$ cat src/rtl/uart_pkg.sv
// Shared UART definitions: receiver state encoding and baud-timing helpers.
package uart_pkg;

    typedef enum logic [2:0] {
        ST_IDLE,
        ST_START,
        ST_DATA,
        ST_STOP,
        ST_RECOVER
    } uart_state_e;

    function automatic int unsigned bit_period(input int unsigned clk_rate,
                                               input int unsigned baud_rate);
        return clk_rate / baud_rate;
    endfunction

    function automatic int unsigned half_bit(input int unsigned clk_rate,
                                             input int unsigned baud_rate);
        return bit_period(clk_rate, baud_rate) / 2;
    endfunction

endpackage

$ cat src/rtl/sync_2ff.sv
// Two-flop synchroniser for a single asynchronous input; reset value is parameterised.
module sync_2ff #(
    parameter logic RstVal = 1'b1
) (
    input  logic clk_i,
    input  logic rst_i,
    input  logic d_i,
    output logic q_o
);

    logic r_meta;
    logic r_sync;

    always_ff @(posedge clk_i) begin
        if (rst_i) begin
            r_meta <= RstVal;
            r_sync <= RstVal;
        end else begin
            r_meta <= d_i;
            r_sync <= r_meta;
        end
    end

    assign q_o = r_sync;

endmodule

$ cat src/rtl/uart_rx.sv
// UART receiver: 1 start, WordSize data bits LSB-first, 1 stop, no parity.
// Centre-samples the synchronised line and holds each word on a valid/ack register.
module uart_rx
    import uart_pkg::*;
#(
    parameter int unsigned ClkRate  = 1_152_000,
    parameter int unsigned BaudRate = 115200,
    parameter int unsigned WordSize = 8
) (
    input  logic                clk_i,
    input  logic                rst_i,
    input  logic                uart_i,
    output logic [WordSize-1:0] data_o,
    output logic                data_valid_o,
    input  logic                data_ack_i,
    output logic                frame_err_o,
    output logic                overrun_o
);

    localparam int unsigned BitPeriod = bit_period(ClkRate, BaudRate);
    localparam int unsigned HalfBit   = half_bit(ClkRate, BaudRate);
    localparam int unsigned CntW      = $clog2(BitPeriod);
    localparam int unsigned BitW      = $clog2(WordSize + 1);

    if (ClkRate < 4 * BaudRate) begin : g_rate_check
        $error("uart_rx: ClkRate must be at least 4*BaudRate");
    end

    logic                w_rx_s;
    uart_state_e         r_state;
    logic [CntW-1:0]     r_cnt;
    logic [BitW-1:0]     r_bits;
    logic [WordSize-1:0] r_shift;
    logic                r_commit;
    logic [WordSize-1:0] r_data;
    logic                r_valid;
    logic                r_frame_err;
    logic                r_overrun;

    sync_2ff #(
        .RstVal (1'b1)
    ) u_sync (
        .clk_i (clk_i),
        .rst_i (rst_i),
        .d_i   (uart_i),
        .q_o   (w_rx_s)
    );

    always_ff @(posedge clk_i) begin
        if (rst_i) begin
            r_state     <= ST_IDLE;
            r_cnt       <= '0;
            r_bits      <= '0;
            r_shift     <= '0;
            r_commit    <= 1'b0;
            r_data      <= '0;
            r_valid     <= 1'b0;
            r_frame_err <= 1'b0;
            r_overrun   <= 1'b0;
        end else begin
            r_commit    <= 1'b0;
            r_frame_err <= 1'b0;
            r_overrun   <= 1'b0;

            case (r_state)
                ST_IDLE: begin
                    r_cnt <= '0;
                    if (!w_rx_s) begin
                        r_state <= ST_START;
                    end
                end
                // Confirm the start bit at its centre; a short low glitch falls back to IDLE.
                ST_START: begin
                    if (r_cnt == CntW'(HalfBit - 1)) begin
                        r_cnt   <= '0;
                        r_bits  <= '0;
                        r_state <= w_rx_s ? ST_IDLE : ST_DATA;
                    end else begin
                        r_cnt <= r_cnt + 1'b1;
                    end
                end
                ST_DATA: begin
                    if (r_cnt == CntW'(BitPeriod - 1)) begin
                        r_cnt   <= '0;
                        r_shift <= {w_rx_s, r_shift[WordSize-1:1]};
                        r_bits  <= r_bits + 1'b1;
                        if (r_bits == BitW'(WordSize - 1)) begin
                            r_state <= ST_STOP;
                        end
                    end else begin
                        r_cnt <= r_cnt + 1'b1;
                    end
                end
                // Leave at stop-bit centre so the next start edge is seen without dead time.
                ST_STOP: begin
                    if (r_cnt == CntW'(BitPeriod - 1)) begin
                        r_cnt <= '0;
                        if (w_rx_s) begin
                            r_commit <= 1'b1;
                            r_state  <= ST_IDLE;
                        end else begin
                            r_frame_err <= 1'b1;
                            r_state     <= ST_RECOVER;
                        end
                    end else begin
                        r_cnt <= r_cnt + 1'b1;
                    end
                end
                ST_RECOVER: begin
                    r_cnt <= '0;
                    if (w_rx_s) begin
                        r_state <= ST_IDLE;
                    end
                end
                default: begin
                    r_cnt   <= '0;
                    r_state <= ST_IDLE;
                end
            endcase

            // An ack on the commit cycle frees the register for the incoming word.
            if (r_commit) begin
                if (!r_valid || data_ack_i) begin
                    r_data  <= r_shift;
                    r_valid <= 1'b1;
                end else begin
                    r_overrun <= 1'b1;
                end
            end else if (data_ack_i) begin
                r_valid <= 1'b0;
            end
        end
    end

    assign data_o       = r_data;
    assign data_valid_o = r_valid;
    assign frame_err_o  = r_frame_err;
    assign overrun_o    = r_overrun;

endmodule

$ cat config.mk
export PLATFORM = asap7
export DESIGN_NAME = uart_rx
export DESIGN_NICKNAME = d
export VERILOG_FILES = /design/src/rtl/uart_pkg.sv /design/src/rtl/sync_2ff.sv /design/src/rtl/uart_rx.sv
export SDC_FILE = /design/constraint.sdc
export NUM_CORES = 1
export LEC_CHECK = 0
export ABC_AREA = 1
export BUFFER_PORTS_ARGS = -buffer_cell BUFx4_ASAP7_75t_R
export CORE_MARGIN = 1
export CORE_UTILIZATION = 35
export CORNER = TC
export DETAILED_ROUTE_END_ITERATION = 6
export PLACE_DENSITY = 0.62
export SETUP_SLACK_MARGIN = 2.0
export SYNTH_ARGS = -nofsm -noshare
export SYNTH_HDL_FRONTEND = slang
export SYNTH_SLANG_ARGS = --single-unit
export TNS_END_PERCENT = 50
$ cat constraint.sdc
# times in ps, capacitances in fF
create_clock -name clk_i -period 210 [get_ports clk_i]
set_input_delay 21 -clock clk_i [delete_from_list [all_inputs] [get_ports clk_i]]
set_output_delay 21 -clock clk_i [all_outputs]
set_load 0.5 [all_outputs]
==> impl_metrics.tcl, run 1 <==
set metrics [dict create \
    clk_path_buf_depth 2 \
    min_period_ps 216 \
    cts_made_buffers 5 \
    insertion_delay_ps 52 \
    root_buffer "BUFx2" \
    power_density_nw_per_um2 14000 \
    clkTransAtPathRegs_ps 35 \
    synth_top_area_share_pct 42.0 \
    path_buf_inv 0 \
    worst_ir_drop_vdd_mv 3.52 \
    pin_count 15 \
    min_path_type "in2reg" \
    grt_setup_unrepaired "yes" \
    drc_errors 0 \
    drt-pass1-iter-count 3 \
    grt_use_total_pct 4.54 \
    required_ps 248 \
    layout_commonest_cell "DFFHQNx1" \
    cts_tree "done" \
    clock-skew-final_ps 5.63 \
    slowest_stage "DFFHQNx1" \
    p_total_w 0.000425 \
    yosysSeqAreaShare_pct 42.0 \
    violations "setup timing" \
    slew_headroom_pct 84.6 \
    slew_viol_final 0 \
    place_congestion 0.502 \
    final_antenna_net_count 0 \
    synth_warnings 1 \
    diodes 0 \
    wire_per_inst_um 1.23 \
    drv_cap 0 \
    drt-initial-drc-count 22 \
    final_nets 225 \
    grt_pass1_vias 1390 \
    crit_fanout 8 \
    synth_nets 176 \
    stdcell_count 280 \
    syn-instance-count 172 \
    cpPeakStageDelay_ps 71 \
    fin_crit_sh_pct 103 \
    critPathLaunchType "flip-flop" \
    finalWirelength_um 345 \
    syn_area_sq_um 22.9 \
    status "finished with violations" \
    final.setup.tns_ps -15.5 \
    worstMarginPinSlew_ps 49.3 \
    avgViaCountPerCell 5.38 \
    htreeDepth 2 \
    synth_area_leaders "DFFHQNx1 (42%), AOI21x1 (8.1%), NAND2x1 (7.3%), NOR2x1 (5.3%), OA211x2 (5.1%)" \
    final_core_util_pct 48.3 \
    finalHoldViolations 0 \
    fin_ws_ps -5.78 \
    setup_viol 4 \
    cp_top_family "simple AND/OR/NAND/NOR gates" \
    synth.distinct_cells 26 \
    max_freq_mhz 4630 \
    place_inst 264 \
    dieArea_sq_um 102 \
    synth_area_leader_cell "DFFHQNx1" \
    synth_area_per_cell_sq_um 0.133 \
    synth_seq_cells 33 \
    layout_common_cells "DFFHQNx1 (32), BUFx3 (25), INVx1 (21)" \
    grt_max_degree 17 \
    portBuffers 14 \
    die_w_um 10.1 \
    num_vias 1506 \
    dieHeight_um 10.1 \
    worstPathCellList "AND2x4 -> NAND2x2 -> NOR2x2 -> OR3x1 -> AOI21x1" \
    grt.overflow.total 0 \
    total_leakage_power_nw 32.8 \
    area_growth_syn_to_layout_pct 32.8 \
    endpoint_kind "flip-flop" \
    initial_core_util_pct 36.4 \
    clock_sinks 33 \
    layout-drive-gt1-share_pct 42.3 \
    core_sq_um 63.0 \
    hpwlAfterDp_um 254 \
    grt_pass1_wl_um 583 \
    crit_arrival_ps 254 \
    crit_type "reg2reg" \
    rows 29 \
]
## stage by stage
stage	setup slack [ps]	hold slack, ps	instance area (sq um)
2_1_floorplan	-15.8	30.2	23.0
3_5_place_dp	-10.6	48.9	27.9
5_1_grt	-13.2	0.147	30.4
3_3_place_gp	-9.57	49.1	27.9
6_report	-5.78	2.85	30.4
4_1_cts	-5.54	1.37	29.8
## routing by layer
layer	vias up	wire length [um]	track usage, %	part of all wire, %
M7	-	0	0	0
M6	0	0	0	0
M5	0	12	1.99	3.5
M4	13	22	1.78	6.4
M3	47	159	8.51	46
M2	788	150	10.0	43
M1	658	-	-	-
## power breakdown
part,switching [W],internal (W)
Clock,0.0000668,0.000111
Sequential,0.00000241,0.000188
Combinational,0.0000327,0.0000245
Total,0.000102,0.000323
## cells by family after synthesis
kind of cell           count (synthesis)  synth area share, %
XOR/XNOR                               5                 3.50
buffers and inverters                 31                 7.83
AND/OR/NAND/NOR                       56                 23.9
AO/OA/AOI/OAI                         47                 22.8
flip-flops                            33                 42.0
## cells in the mapped netlist
library cell / n
NAND3x1: 4
OA21x2: 2
AND5x1: 1
AND2x4: 2
OR3x1: 3
AND3x2: 1
BUFx6f: 2
NAND2x1: 19
INVx1: 25
AND3x1: 7
NAND2x2: 1
DFFHQNx1: 33
AOI21x1: 16
NOR2x2: 1
XOR2x2: 4
BUFx4f: 1
AND2x2: 2
XNOR2x2: 1
BUFx2: 2
AO21x1: 9
OR2x2: 1
OA211x2: 10
OAI21x1: 9
INVx8: 1
OAI22x1: 1
NOR2x1: 14
## worst min-delay path, cell delays in order
cell	delay, ps
BUFx4	27
AO21x1	18
AOI21x1	8
## path summary, 6_finish.rpt
| path | from | slack [ps] | cells past startpoint | endpoint |
|---|---|---|---|---|
| max reg2reg | r_state[0]$_SDFFE_PP0P_ | -6 | 5 | r_bits[2]$_SDFFE_PP0P_ |
| max | r_state[0]$_SDFFE_PP0P_ | -6 | 5 | r_bits[2]$_SDFFE_PP0P_ |
| min | rst_i | 3 | 3 | r_shift[3]$_SDFFE_PP0P_ |
| min reg2reg | u_sync.r_meta$_SDFF_PP1_ | 44 | 1 | u_sync.q_o$_SDFF_PP1_ |
## flip-flops by register name (all words and copies together) (netlist names)
| signal | flops |
|---|---|
| r_cnt | 4 |
| frame_err_o | 1 |
| r_bits | 4 |
| u_sync.q_o | 1 |
| data_valid_o | 1 |
| r_shift | 8 |
| overrun_o | 1 |
| data_o | 8 |
| u_sync.r_meta | 1 |
| r_state | 3 |
| r_commit | 1 |
## repair_timing
action,CTS,global route
setup buffers,1,3
pin swaps,10,14
endpoints found under the hold margin,8,0
resized for setup,6,7
gates cloned,1,0
setup endpoints to repair,16,19
hold buffers,3,0
## cell type report
| class | count | area [sq um] |
|---|---|---|
| clock buffer | 8 | 1.21 |
| inverter | 26 | 1.30 |
| tap | 58 | 1.69 |
| multi-input combinational | 109 | 12.2 |
| timing repair buffer | 46 | 4.42 |
| sequential | 33 | 9.64 |
| fill | 349 | 32.6 |
Note: power is estimated with default switching activity, not from simulation.
==> run 2, diff against run 1 <==
- ABC_AREA: 1 -> 0
- CORE_UTILIZATION: 35 -> 54
- CTS_BUF_LIST: not set -> BUFx2_ASAP7_75t_R
- PLACE_DENSITY: 0.62 -> 0.85
==> impl_metrics.tcl, run 2 <==
set metrics [dict create \
    diodes 0 \
    dieHeight_um 8.25 \
    insertion_delay_ps 52 \
    syn_area_sq_um 21.1 \
    clk_path_buf_depth 2 \
    num_vias 1544 \
    status "finished with violations" \
    yosysSeqAreaShare_pct 45.6 \
    synth_warnings 1 \
    wire_per_inst_um 1.39 \
    grt_use_total_pct 6.71 \
    final_core_util_pct 73.2 \
    fillers 185 \
    clkTransAtPathRegs_ps 30 \
    hpwlAfterDp_um 257 \
    fin_ws_ps -28.5 \
    grt_pass1_wl_um 585 \
    cpPeakStageDelay_ps 67 \
    synth_commonest_cells "DFFHQNx1 (33), INVx1 (32), OA211x2 (19)" \
    synth_nets 167 \
    worst_ir_drop_vdd_mv 4.78 \
    slowest_stage "DFFHQNx1" \
    crit_cells 5 \
    r2r-start "r_cnt[2]$_SDFF_PP0_" \
    required_ps 257 \
    final.setup.tns_ps -203 \
    initial_core_util_pct 57.2 \
    drt-pass1-iter-count 3 \
    clock-skew-final_ps 5.00 \
    critPathLaunchType "flip-flop" \
    final_antenna_net_count 0 \
    synth.distinct_cells 27 \
    finalHoldViolations 0 \
    layout_common_cells "DFFHQNx1 (33), INVx1 (30), BUFx3 (24)" \
    m2_length_um 126 \
    worstPathCellList "BUFx3 -> OR4x1 -> AO32x2 -> OR2x2 -> OA211x2" \
    layout-drive-gt1-share_pct 45.9 \
    slew_headroom_pct 85.7 \
    place_inst 235 \
    reg2regPathDepth 5 \
    power_density_nw_per_um2 13900 \
    syn-instance-count 163 \
    endpoint_kind "flip-flop" \
    path_buf_inv 1 \
    holdPathStages 2 \
    hold_ws_ps 6.24 \
    synth_top_area_share_pct 45.6 \
    crit_arrival_ps 286 \
    synth_area_leaders "DFFHQNx1 (46%), OA211x2 (11%), INVx1 (6.6%), NAND2x1 (5.4%), AO21x1 (4.6%)" \
    min_path_type "in2reg" \
    worstMarginPinSlew_ps 45.7 \
    pin_count 15 \
    rrSetupSlack_ps -29 \
    topRoutingLayerUsed "M5" \
    avgViaCountPerCell 6.10 \
    final_area_sq_um 27.0 \
    multi_input_area_sq_um 9.56 \
    drt-initial-drc-count 27 \
    final_nets 212 \
    grt.overflow.total 0 \
    grt_pass1_vias 1472 \
    drc_errors 0 \
    grt_max_degree 17 \
    yosysMostFrequentCell "DFFHQNx1" \
    cts_tree "done" \
    min_period_ps 239 \
    postPlaceCellArea_sq_um 25.2 \
    violations "setup timing" \
    core_sq_um 36.9 \
    synth_seq_cells 33 \
    place_congestion 0.531 \
    wl_m3_um 193 \
    area_growth_syn_to_layout_pct 27.9 \
    portBuffers 14 \
    layout_commonest_cell "DFFHQNx1" \
    fin_crit_sh_pct 114 \
    die_w_um 8.25 \
    htreeDepth 2 \
    cp_top_family "compound AO/OA/AOI/OAI gates" \
    rows 22 \
    setup_viol 16 \
    wl_m4_um 27 \
    cts_made_buffers 5 \
    finalWirelength_um 352 \
    drv_cap 0 \
    crit_type "reg2reg" \
    dieArea_sq_um 68.1 \
    crit_fanout 4 \
    stdcell_count 253 \
    synth_area_per_cell_sq_um 0.129 \
    cp-endpoint "r_state[1]$_SDFFE_PP0P_" \
    startpoint "r_cnt[2]$_SDFF_PP0_" \
    synth_ff_type "DFFHQNx1" \
    seq_area_sq_um 9.62 \
    total_leakage_power_nw 29.4 \
    max_freq_mhz 4190 \
    root_buffer "BUFx2" \
    synth_area_leader_cell "DFFHQNx1" \
    async_flop_share_pct 0 \
    slew_viol_final 0 \
    worstReg2RegEnd "r_state[1]$_SDFFE_PP0P_" \
    clock_sinks 33 \
    grt_setup_unrepaired "yes" \
]
run 2: cell types whose count changed after synthesis, moves of 4 or more:
cell and change:
AND4x1 +4, AOI21x1 -13, BUFx2 +5, INVx1 +7, NAND2x1 -6, NAND3x1 -4
NOR2x1 -8, OA211x2 +9, OAI21x1 -5, OR4x1 +4
run 2: kinds of logic (layout without fill, tap and decap cells):
family | after synthesis | after routing | share of synthesized area [%]
AOI/OAI and AO/OA | 44 | 44 | 22.9
xor gates and xnor gates | 3 | 3 | 2.28
buffers and inverters | 42 | 88 | 10.4
DFF | 33 | 33 | 45.6
and+or+nand+nor | 41 | 41 | 18.8
run 2: how the worst min path moves through the flow:
stage / endpoint / slack, ps / from
after floorplan: overrun_o$_SDFF_PP0_ / 30 / data_ack_i
after global placement: u_sync.q_o$_SDFF_PP1_ / 46 / u_sync.r_meta$_SDFF_PP1_
after detailed placement: u_sync.q_o$_SDFF_PP1_ / 47 / u_sync.r_meta$_SDFF_PP1_
after CTS: overrun_o$_SDFF_PP0_ / 0.7 / rst_i
after global routing: u_sync.r_meta$_SDFF_PP1_ / 3 / rst_i
final: u_sync.r_meta$_SDFF_PP1_ / 6 / rst_i
run 2: final cells by class:
type / count / area share (%)
clock inverters: 2 / 0.432
flip-flops and latches: 33 / 35.7
inverters: 33 / 5.51
multi-input cells: 88 / 35.4
repair buffers: 47 / 16.6
clock buffers: 6 / 1.62
well taps: 44 / 4.75
run 2: power by group:
group	switching [W]	internal, W	total [W]
clock network	0.0000612	0.0000313	0.0000925
registers	0.00000416	0.000193	0.000197
logic	0.0000437	0.0000426	0.0000864
run 2: per-stage QoR:
stage	setup WS, ps	total power [W]
2_1_floorplan	-29.0	0.000264
3_3_place_gp	-22.3	0.000286
3_5_place_dp	-30.1	0.000288
4_1_cts	-23.4	0.000375
5_1_grt	-34.1	0.000385
6_report	-28.5	0.000376
run 2: what timing repair did:
action	4_1_cts	5_1_grt
endpoints found under the hold margin	4	1
setup endpoints to repair	16	16
setup buffers	3	2
pin swaps	3	10
hold buffers	3	1
gates cloned	0	1
resized for setup	1	7
run 2: per-layer routing:
metal / up-vias / GRT usage, %
M4: 12 / 3.13
M5: 0 / 1.93
M1: 639 / -
M6: 0 / 0
M3: 59 / 14.7
M7: - / 0
M2: 834 / 12.7
==> run 3, diff against run 2 <==
- PLACE_DENSITY: 0.85 -> 0.82
==> impl_metrics.tcl, run 3 (same netlist as run 2, synthesis figures left out) <==
set metrics [dict create \
    gr-usage-m3_pct 15.0 \
    finalWirelength_um 349 \
    slew_headroom_pct 81.3 \
    required_ps 252 \
    crit_arrival_ps 274 \
    cts_tree "done" \
    clkTransAtPathRegs_ps 31 \
    fin_crit_sh_pct 110 \
    cts_made_buffers 5 \
    grt.overflow.total 0 \
    layout-drive-gt1-share_pct 44.9 \
    worstPathCellList "INVx2 -> OR4x1 -> AO32x2 -> OR4x1 -> AOI21x1" \
    setup_viol 14 \
    wl_m4_um 26 \
    intPower_w 0.000271 \
    area_growth_syn_to_layout_pct 27.2 \
    clkPwrFrac_pct 24.3 \
    clock_sinks 33 \
    power.share.switching_pct 29.1 \
    dieArea_sq_um 68.1 \
    crit_fanout 4 \
    grt_use_total_pct 6.98 \
    hpwlAfterDp_um 249 \
    pwr-share-seq_pct 51.5 \
    power_density_nw_per_um2 14300 \
    total_leakage_power_nw 29.4 \
    drv_cap 0 \
    root_buffer "BUFx2" \
    min_path_type "in2reg" \
    rows 22 \
    drt-initial-drc-count 35 \
    p_total_w 0.000383 \
    diodes 0 \
    stdcell_count 251 \
    avgViaCountPerCell 6.20 \
    clk_path_buf_depth 2 \
    die_w_um 8.25 \
    grt_pass1_vias 1471 \
    worst_ir_drop_vdd_mv 4.91 \
    grt_pass1_wl_um 605 \
    endpoint_kind "flip-flop" \
    p_switching_w 0.000111 \
    worstMarginPinSlew_ps 59.9 \
    portBuffers 14 \
    dieHeight_um 8.25 \
    place_inst 234 \
    layout_commonest_cell "DFFHQNx1" \
    reg2regPathDepth 5 \
    grt_setup_unrepaired "yes" \
    violations "setup timing" \
    place_congestion 0.539 \
    path_buf_inv 1 \
    core_sq_um 36.9 \
    grt-busiest-layer "M3" \
    crit_top_cell "OR4x1" \
    drc_errors 0 \
    slew_viol_final 0 \
    final_antenna_net_count 0 \
    cp_top_family "simple AND/OR/NAND/NOR gates" \
    crit_type "reg2reg" \
    initial_core_util_pct 57.2 \
    max_freq_mhz 4320 \
    min_period_ps 232 \
    pin_count 15 \
    insertion_delay_ps 51 \
    cpPeakStageDelay_ps 66 \
    crit_cells 5 \
    status "finished with violations" \
    wl_m3_um 181 \
    m2_length_um 129 \
    pre_cts_ws_ps -24.4 \
    finalHoldViolations 0 \
    fillers 179 \
    wire_per_inst_um 1.39 \
    fin_ws_ps -21.6 \
    grt_max_degree 23 \
    drt-pass1-iter-count 3 \
    holdPathStages 3 \
    slowest_stage "DFFHQNx1" \
    pwr-share-comb_pct 24.2 \
    num_vias 1556 \
    critPathLaunchType "flip-flop" \
    htreeDepth 2 \
    clock-skew-final_ps 4.34 \
    layout_common_cells "DFFHQNx1 (33), INVx1 (30), BUFx3 (23)" \
    final_nets 210 \
    grt_use_m4_pct 2.58 \
    grtUsagem2_pct 13.4 \
]
## run 3: path summary, 6_finish.rpt
path	from	end	slack, ps
worst max-delay path	r_cnt[3]$_SDFF_PP0_	r_state[0]$_SDFFE_PP0P_	-22
worst min-delay path	rst_i	overrun_o$_SDFF_PP0_	2
worst max register to register	r_cnt[3]$_SDFF_PP0_	r_state[0]$_SDFFE_PP0P_	-22
worst min register to register	u_sync.r_meta$_SDFF_PP1_	u_sync.q_o$_SDFF_PP1_	46
## run 3: per-layer routing
metal,part of all wire (%),up-vias
M4,7.4,21
M2,37,821
M6,0,0
M3,52,79
M1,-,635
M7,0,-
M5,3.4,0
## run 3: cell type report
| class | instances | area (sq um) | area share, % |
|---|---|---|---|
| multi-input combinational | 88 | 9.49 | 35.4 |
| clock buffer | 6 | 0.437 | 1.63 |
| sequential | 33 | 9.62 | 35.9 |
| timing repair buffer | 45 | 4.39 | 16.4 |
| tap | 44 | 1.28 | 4.78 |
| inverter | 33 | 1.49 | 5.54 |
| clock inverter | 2 | 0.117 | 0.435 |
## run 3: worst min-delay path: cells and delay by family
kind	cells	cell delay, ps
buf+inv	2	31
simple gates	1	18
## run 3: repair_timing
action	4_1_cts	5_1_grt
gates resized for setup	8	1
gates cloned	0	0
hold buffers	3	0
setup endpoints to repair	17	16
pin swaps	6	3
endpoints found under the hold margin	4	0
setup buffers	5	1
## run 3: per-stage QoR
step                hold WS (ps)  utilization [%]  setup TNS (ps)  instance area [sq um]
detailed placement          46.9             68.2            -120                   25.2
global placement            46.2             68.2           -87.4                   25.2
CTS                         1.16             72.3           -91.6                   26.7
finish                      2.29             72.7            -115                   26.8
floorplan                   29.7                -            -196                   21.2
global route               0.523             72.7            -170                   26.8
## run 3: power by group through the flow
stage	Clock [W]	Combinational [W]	Sequential [W]
floorplan	0	0.0000574	0.000207
CTS	0.0000934	0.0000905	0.000197
detailed placement	0	0.0000825	0.000205
global route	0.0000982	0.0000959	0.000197
finish	0.0000931	0.0000925	0.000197
global placement	0	0.0000811	0.000205
